==> src/rtl/extmem_rd_pipe.sv <==
// RD_LAT-stage valid/data shift register for read returns; final data stage holds the last word.
// Latency RD_LAT cycles from in_vld to out_vld.
// No backpressure; synchronous rst flushes every stage.
module extmem_rd_pipe #(
  parameter int DATA_W = 32,
  parameter int RD_LAT = 1
) (
  input  logic              clk,
  input  logic              rst,
  input  logic              in_vld,
  input  logic [DATA_W-1:0] in_dat,
  output logic              out_vld,
  output logic [DATA_W-1:0] out_dat
);

  logic [RD_LAT-1:0] vld;
  logic [DATA_W-1:0] dat [RD_LAT];

  // Shift valids every cycle; a data stage only loads when its input is valid, so the
  // last stage keeps the most recently returned word between pulses.
  always_ff @(posedge clk) begin
    if (rst) begin
      vld <= '0;
      for (int i = 0; i < RD_LAT; i++) dat[i] <= '0;
    end else begin
      vld[0] <= in_vld;
      if (in_vld) dat[0] <= in_dat;
      for (int i = 1; i < RD_LAT; i++) begin
        vld[i] <= vld[i-1];
        if (vld[i-1]) dat[i] <= dat[i-1];
      end
    end
  end

  assign out_vld = vld[RD_LAT-1];
  assign out_dat = dat[RD_LAT-1];

endmodule

==> config.mk <==
export PLATFORM = ihp-sg13g2
export DESIGN_NAME = extmem_rd_pipe
export DESIGN_NICKNAME = d
export VERILOG_FILES = /design/src/rtl/extmem_rd_pipe.sv
export SDC_FILE = /design/constraint.sdc
export NUM_CORES = 1
export LEC_CHECK = 0
export BUFFER_PORTS_ARGS = -buffer_cell sg13g2_buf_4
export CORE_MARGIN = 20
export CORE_UTILIZATION = 53
export DETAILED_ROUTE_END_ITERATION = 10
export GPL_TIMING_DRIVEN = 0
export MAX_ROUTING_LAYER = Metal4
export PLACE_DENSITY_LB_ADDON = 0.12
export SETUP_SLACK_MARGIN = 0.2
export SYNTH_ARGS = -nofsm -noshare
export SYNTH_HDL_FRONTEND = slang
export SYNTH_SLANG_ARGS = --single-unit
==> constraint.sdc <==
create_clock -name clk -period 0.91 [get_ports clk]
set_input_delay 0.091 -clock clk [delete_from_list [all_inputs] [get_ports clk]]
set_output_delay 0.091 -clock clk [all_outputs]
set_load 0.02 [all_outputs]
[Word level (Yosys, flattened, before mapping)]
Memory sizes are Yosys's and may differ from the RTL's.
Index checks and enable logic that the tools add are counted.
Word-level totals
  bits in registers: 1
  memory bits (writable): 32
  bits of input ports: 35
  output and inout port bits: 33
  word-level logic and storage cells: 10
  memories kept: 1
Memory list
  dat: words 1, width 32, rd ports 1, clocked after memory_dff 0, write ports 1, RTL line 17  | logic [DATA_W-1:0] dat [RD_LAT];
Cells by class
  muxes and demuxes: 7
  reduce and logical (&&, ||, !) cells: 1
Operators with widths (number)
  32-bit 2-to-1 mux: 1
  32-bit OR reduction: 1
  1-bit 2-to-1 mux: 6

[Longest topological paths before layout]
Gate-level depths: netlist (run 1).
  depth in word-level cells: 5
  gate-level depth with buffers: 4
  depth with buffers taken out: 2

[Least setup slack after synthesis (run 1)]
OpenSTA, ideal clock, no wires.
  path kind: in2reg
  from: in in_vld
  to: mem dat[0][22]
  library setup time: 0.122 ns
  data arrival time: 0.380 ns
  required time: 0.788 ns
  path slack: 0.408 ns
  cell stages on the path: 4
  buffers on the path: 2
  path through: buf_16 -> buf_16 -> nand2b_1 -> a21oi_2
On the way
  word-level cells in the longest chain between the ends: 5
  elaborated cells between the ends (all ways): 6
  those cells by class: mux: 5; reduce/logical: 1
Ends and longest elaborated chain
  from (decl): RTL line 10  | input logic in_vld,
  1-bit 2-to-1 mux *: RTL line 27  | if (in_vld) dat[0] <= in_dat;
  1-bit 2-to-1 mux *: RTL line 22  | if (rst) begin
  1-bit 2-to-1 mux (not written as such) *: RTL line 27
  32-bit OR reduction (no source line)
  32-bit 2-to-1 mux (no source line) / 1-bit 2-to-1 mux (equally long branches)
  to (decl): RTL line 17
Every way passes the cells marked *; elsewhere a longest branch is shown, timed or not.

[Final worst setup path (run 1)]
  from: in in_vld
  to: mem dat[0][6]
Same word-level chain as after synthesis.

==> results of run 1 <==
==> per-stage QoR <==
| step | setup TNS, ps | util (%) | hold slack [ps] | instance area, um2 |
|---|---|---|---|---|
| floorplan | 0 | - | 193 | 3030 |
| global placement | 0 | 80.6 | 253 | 3980 |
| detailed placement | -3090 | 82.1 | 261 | 4050 |
| CTS | 0 | 85.6 | 27.5 | 4220 |
| global route | 0 | 85.7 | 13.5 | 4230 |
| finish | 0 | 85.7 | 33.1 | 4230 |
==> cell usage after synthesis, drive strengths merged <==
cell type / number
dfrbpq: 33
a21oi: 32
nand2: 32
nand2b: 32
buf: 11
nor2b: 1
tiehi: 1
==> per-layer routing <==
layer	track usage, %	up-vias
Metal1	-	692
Metal2	20.0	546
Metal3	9.91	14
Metal4	0	0
Metal5	-	-
==> critical path: stages <==
cell     delay, ps
buf_16          50
buf_4          130
buf_8          100
buf_1          160
nand2_1        110
a21oi_1         90
==> power breakdown <==
group	total, mW	switching, mW	internal [mW]
Combinational	0.410	0.176	0.235
Clock	0.736	0.352	0.385
Sequential	2.07	0.0262	2.04
==> registers in the layout, summed over array words and instances, names as in the netlist <==
register / cells
dat: 32
out_vld: 1
==> cells by family (layout without fill, tap and decap cells) <==
logic type             after synthesis  count (layout)  share of synthesized area, %
and+or+nand+nor                     65              65                          19.0
AOI/OAI and AO/OA                   32              32                          13.7
other                                1              33                         0.259
DFF                                 33              33                          57.7
buffers and inverters               11             102                          9.39
==> area by class of cell <==
| cell class | count | area (um2) |
|---|---|---|
| flip-flops and latches | 33 | 1620 |
| repair buffers | 75 | 1030 |
| multi-input cells | 97 | 914 |
| fillers | 165 | 704 |
| plain buffers | 11 | 263 |
| tie cells | 33 | 240 |
| clock buffers | 9 | 131 |
| clock inverters | 7 | 38.1 |
==> worst paths after layout <==
check / from / endpoint / depth (start not counted)
min reg2reg: dat[0][30]$_SDFFCE_PN0P_ / dat[0][30]$_SDFFCE_PN0P_ / 2
max: in_vld / dat[0][6]$_SDFFCE_PN0P_ / 6
min: in_dat[10] / dat[0][10]$_SDFFCE_PN0P_ / 3
max reg2reg: dat[0][24]$_SDFFCE_PN0P_ / dat[0][24]$_SDFFCE_PN0P_ / 2
==> repair_timing <==
item | in CTS | in global routing
setup buffers | 0 | 0
resized for setup | 1 | 2
setup endpoints to repair | 26 | 4
==> impl_metrics.csv, run 1 <==
group,metric,value,unit
logic_synthesis,yosysWarnings,1,
setup_path,cp_max_fo,8,
die,ios,68,
layout,area_growth,50.9,%
logic_synthesis,synth_area_per_cell,19.7,um2
die,core_area,4930,um2
logic_synthesis,synth.distinct_cells,11,
drt,dr_wl_metal4,98,um
global_route,grt_first_pass_wirelength,9390,um
clocking,cts_buffers,9,
die,initial_core_util,56.8,%
layout,layout-drive-gt1-share,39.2,%
die,die_w,113,um
global_route,antenna_found_initial,0,
drt,antenna_left,0,
sta,max_freq,1570,MHz
power,total_leakage_power,86.3,nW
drt,routed-wl-metal3,2440,um
sta,period_share,69.9,%
placed_design,io_buffers,65,
placed_design,gp_congestion,0.654,
logic_synthesis,netlist_instances,142,
die,die_h,113,um
logic_synthesis,ys_seq_area_share,57.7,%
sta,rsz0062_at_grt,"no",
die,nWellTaps,0,
die,num_rows,18,
placed_design,dpl_worst_slack,-155,ps
logic_synthesis,synth_seq_cells,33,
placed_design,dp_hpwl,5180,um
drt,wl_metal2,3650,um
clocking,clk_pin_slew,40,ps
layout,diodes,0,
power,power.total,3.22,mW
sta,drv_slew,0,
sta,slew_headroom,90.5,%
drt,drtIter0Drc,63,
logic_synthesis,synth_area,2800,um2
power,irDropWorstVdd,0.00379,V
clocking,insertion_delay,220,ps
global_route,grt_util_all_layers,9.98,%
drt,drcViolationCount,0,
drt,vias_per_cell,4.72,
layout,layout_commonest_cell,"buf_4",
drt,top_layer,"Metal4",
global_route,grt_pass1_vias,1356,
clocking,htree_levels,3,
drt,dr.pass1.iters,4,
sta,worstMarginPinSlew,239,ps
setup_path,arrival,720,ps
layout,layout.cells.non_filler,265,
placed_design,dp_cells,249,
global_route,grt_overflow,0,
clocking,clock_path_buffers,2,
logic_synthesis,synth.top_cells.by_area,"dfrbpq_1 (58%), nand2b_1 (10%), a21oi_2 (8.8%)",
sta,drv_fanout,0,
sta,period_needed,636,ps
clocking,hold_buffers,0,
die,die_area,12700,um2
power,p_per_area,761,nW/um2
drt,drt-total-wl,6190,um
sta,timing_hold_violations_final,0,
setup_path,crit_path_start_kind,"primary input",
setup_path,end_kind,"flip-flop",
clocking,cts_root_buffer,"buf_4",
logic_synthesis,synth_top_area_share,57.7,%
sta,setup_viol,0,
setup_path,path_class,"in2reg",
clocking,cts_tree,"done",
layout,fin_nets,295,
drt,vias,1252,
layout,layout_common_cells,"buf_4 (77), dfrbpq_1 (33), tiehi (33)",
global_route,grt_max_degree,9,
status,outcome,"finished clean",
run,cap_violations,0,
clocking,cts_sinks,33,
min_path,hp-class,"in2reg",
setup_path,r2r_slack,410,ps
logic_synthesis,synth_largest_area_cell,"dfrbpq_1",
sta,worst_clock_skew,0,ps
drt,wire_per_inst,23.4,um
sta,layout_setup_ws,274,ps
setup_path,required,1000,ps
(Power assumes the default switching activity.)
==> run 2, diff against run 1 <==
--- a/config.mk
+++ b/config.mk
@@ -7,7 +7,7 @@
 export LEC_CHECK = 0
 export BUFFER_PORTS_ARGS = -buffer_cell sg13g2_buf_4
 export CORE_MARGIN = 20
-export CORE_UTILIZATION = 53
+export CORE_UTILIZATION = 49
 export DETAILED_ROUTE_END_ITERATION = 10
 export GPL_TIMING_DRIVEN = 0
 export MAX_ROUTING_LAYER = Metal4
==> constraint.sdc (replaced) <==
create_clock -name clk -period 0.8 [get_ports clk]
set_input_delay 0.08 -clock clk [delete_from_list [all_inputs] [get_ports clk]]
set_output_delay 0.08 -clock clk [all_outputs]
set_load 0.02 [all_outputs]
==> run 2 against run 1 <==
  * Global-route usage about the same
  * Cell count up 12%
  * Routed wire length increased by 26%
  * Register-to-register slack worse by 230 ps
  * Combinational power rose by 46%
  * Critical path depth shrank 2
  * Highest routed layer unchanged
==> impl_metrics.csv, run 2 (synthesized netlist as in run 1, its figures left out) <==
group,metric,value,unit
drt,vias,1436,
clocking,cts_tree,"done",
clocking,clk_pin_slew,40,ps
power,total_leakage_power,101,nW
global_route,grt_first_pass_wirelength,10100,um
sta,slew_headroom,90.0,%
min_path,hp-class,"in2reg",
global_route,grt_overflow,0,
setup_path,cpPeakStageDelay,200,ps
setup_path,end_kind,"flip-flop",
sta,max_freq,1620,MHz
status,outcome,"finished clean",
sta,setup_viol,0,
die,die_h,116,um
sta,worst_clock_skew,0,ps
placed_design,io_buffers,65,
layout,layout-drive-gt1-share,46.6,%
drt,drtIter0Drc,88,
die,die_w,116,um
drt,dr.pass1.iters,4,
sta,period_share,77.2,%
power,irDropWorstVdd,0.00706,V
clocking,htree_levels,3,
drt,drcViolationCount,0,
die,nWellTaps,0,
die,num_rows,19,
setup_path,crit_chain,"buf_1 -> buf_1 -> nand2b_1 -> a21oi_2",
global_route,grt_max_degree,9,
setup_path,path_class,"reg2reg",
die,die_area,13400,um2
power,p_per_area,806,nW/um2
global_route,grt_util_all_layers,9.95,%
layout,nFillCells,149,
layout,layout_commonest_cell,"buf_4",
sta,timing_hold_violations_final,0,
setup_path,path_buf_inv,2,
sta,drv_slew,0,
layout,utilization,88.9,%
drt,routed-wl-metal3,2960,um
sta,drv_fanout,0,
placed_design,gp_congestion,0.690,
drt,wl_metal2,4740,um
clocking,cts_sinks,33,
clocking,cts_buffers,9,
clocking,cts_root_buffer,"buf_4",
drt,dr_wl_metal4,105,um
layout,area_growth,71.8,%
clocking,clock_path_buffers,2,
clocking,insertion_delay,220,ps
drt,wire_per_inst,26.4,um
sta,worstMarginPinSlew,250,ps
global_route,grt_pass1_vias,1444,
die,core_area,5410,um2
placed_design,dp_hpwl,4920,um
setup_path,required,900,ps
sta,period_needed,618,ps
setup_path,critPathSlowestCell,"dfrbpq_2",
run,cap_violations,0,
drt,drt-total-wl,7810,um
placed_design,dp_cells,249,
layout,top_register,"dat",
global_route,antenna_found_initial,0,
layout,layout_common_cells,"buf_4 (44), buf_1 (38), buf_8 (36)",
setup_path,cpMostUsedCell,"buf_1",
sta,rsz0062_at_grt,"yes",
layout,largest_reg_flops,32,
setup_path,critical-path-top-delay-family,"flip-flops",
placed_design,dpl-instance-area,4050,um2
drt,vias_per_cell,4.85,
layout,final_area,4810,um2
die,initial_core_util,51.8,%
die,ios,68,
setup_path,cp_max_fo,2,
layout,layout.cells.non_filler,296,
layout,fin_nets,326,
layout,diodes,0,
setup_path,arrival,710,ps
drt,antenna_left,0,
setup_path,crit_path_start_kind,"flip-flop",
-- run 2: per-layer routing --
layer / vias up / global-route usage, % / share of wire [%]
Metal2: 654 / 20.2 / 61
Metal3: 31 / 9.73 / 38
Metal4: 0 / 0 / 1.3
Metal1: 751 / - / -
Metal5: - / - / 0
-- run 2: final timing paths --
kind | startpoint | to | cells after the start | slack [ps]
max | dat[0][21]$_SDFFCE_PN0P_ | dat[0][21]$_SDFFCE_PN0P_ | 4 | 180
min reg2reg | dat[0][26]$_SDFFCE_PN0P_ | dat[0][26]$_SDFFCE_PN0P_ | 2 | 330
min | in_dat[4] | dat[0][4]$_SDFFCE_PN0P_ | 3 | 20
max reg2reg | dat[0][21]$_SDFFCE_PN0P_ | dat[0][21]$_SDFFCE_PN0P_ | 4 | 180
-- run 2: tightest hold or removal path, delay by kind of cell --
| family | cells | cell delay [ps] |
|---|---|---|
| and+or+nand+nor | 1 | 30 |
| buffers and inverters | 1 | 60 |
| AOI/OAI and AO/OA | 1 | 50 |
-- run 2: timing repair --
item	in CTS	in global routing
setup buffers	23	8
setup endpoints to repair	52	35
hold endpoints to repair	0	0
hold buffers	0	0
pin swaps	0	1
gates resized for setup	36	34
-- run 2: cell type report --
| class | count | area, um2 | share of cell area (%) |
|---|---|---|---|
| buffer | 11 | 263 | 5.47 |
| clock buffer | 9 | 131 | 2.71 |
| clock inverter | 7 | 38.1 | 0.792 |
| multi-input combinational | 97 | 914 | 19.0 |
| sequential | 33 | 1680 | 34.8 |
| tie | 33 | 240 | 4.98 |
| timing repair buffer | 106 | 1550 | 32.2 |
-- run 2: per-stage QoR --
stage | setup slack (ps) | power (mW) | hold slack [ps] | TNS [ps]
floorplan | 309 | 2.61 | 182 | 0
global route | 141 | 4.00 | 4.19 | 0
CTS | 191 | 3.79 | 17.6 | 0
detailed placement | -155 | 2.84 | 253 | -2620
finish | 182 | 3.88 | 19.7 | 0
global placement | 289 | 2.82 | 249 | 0
-- run 2: power breakdown --
group / internal, mW / switching, mW / total, mW
sequential: 2.36 / 0.0447 / 2.40
clock: 0.438 / 0.443 / 0.882
combinational: 0.367 / 0.231 / 0.597
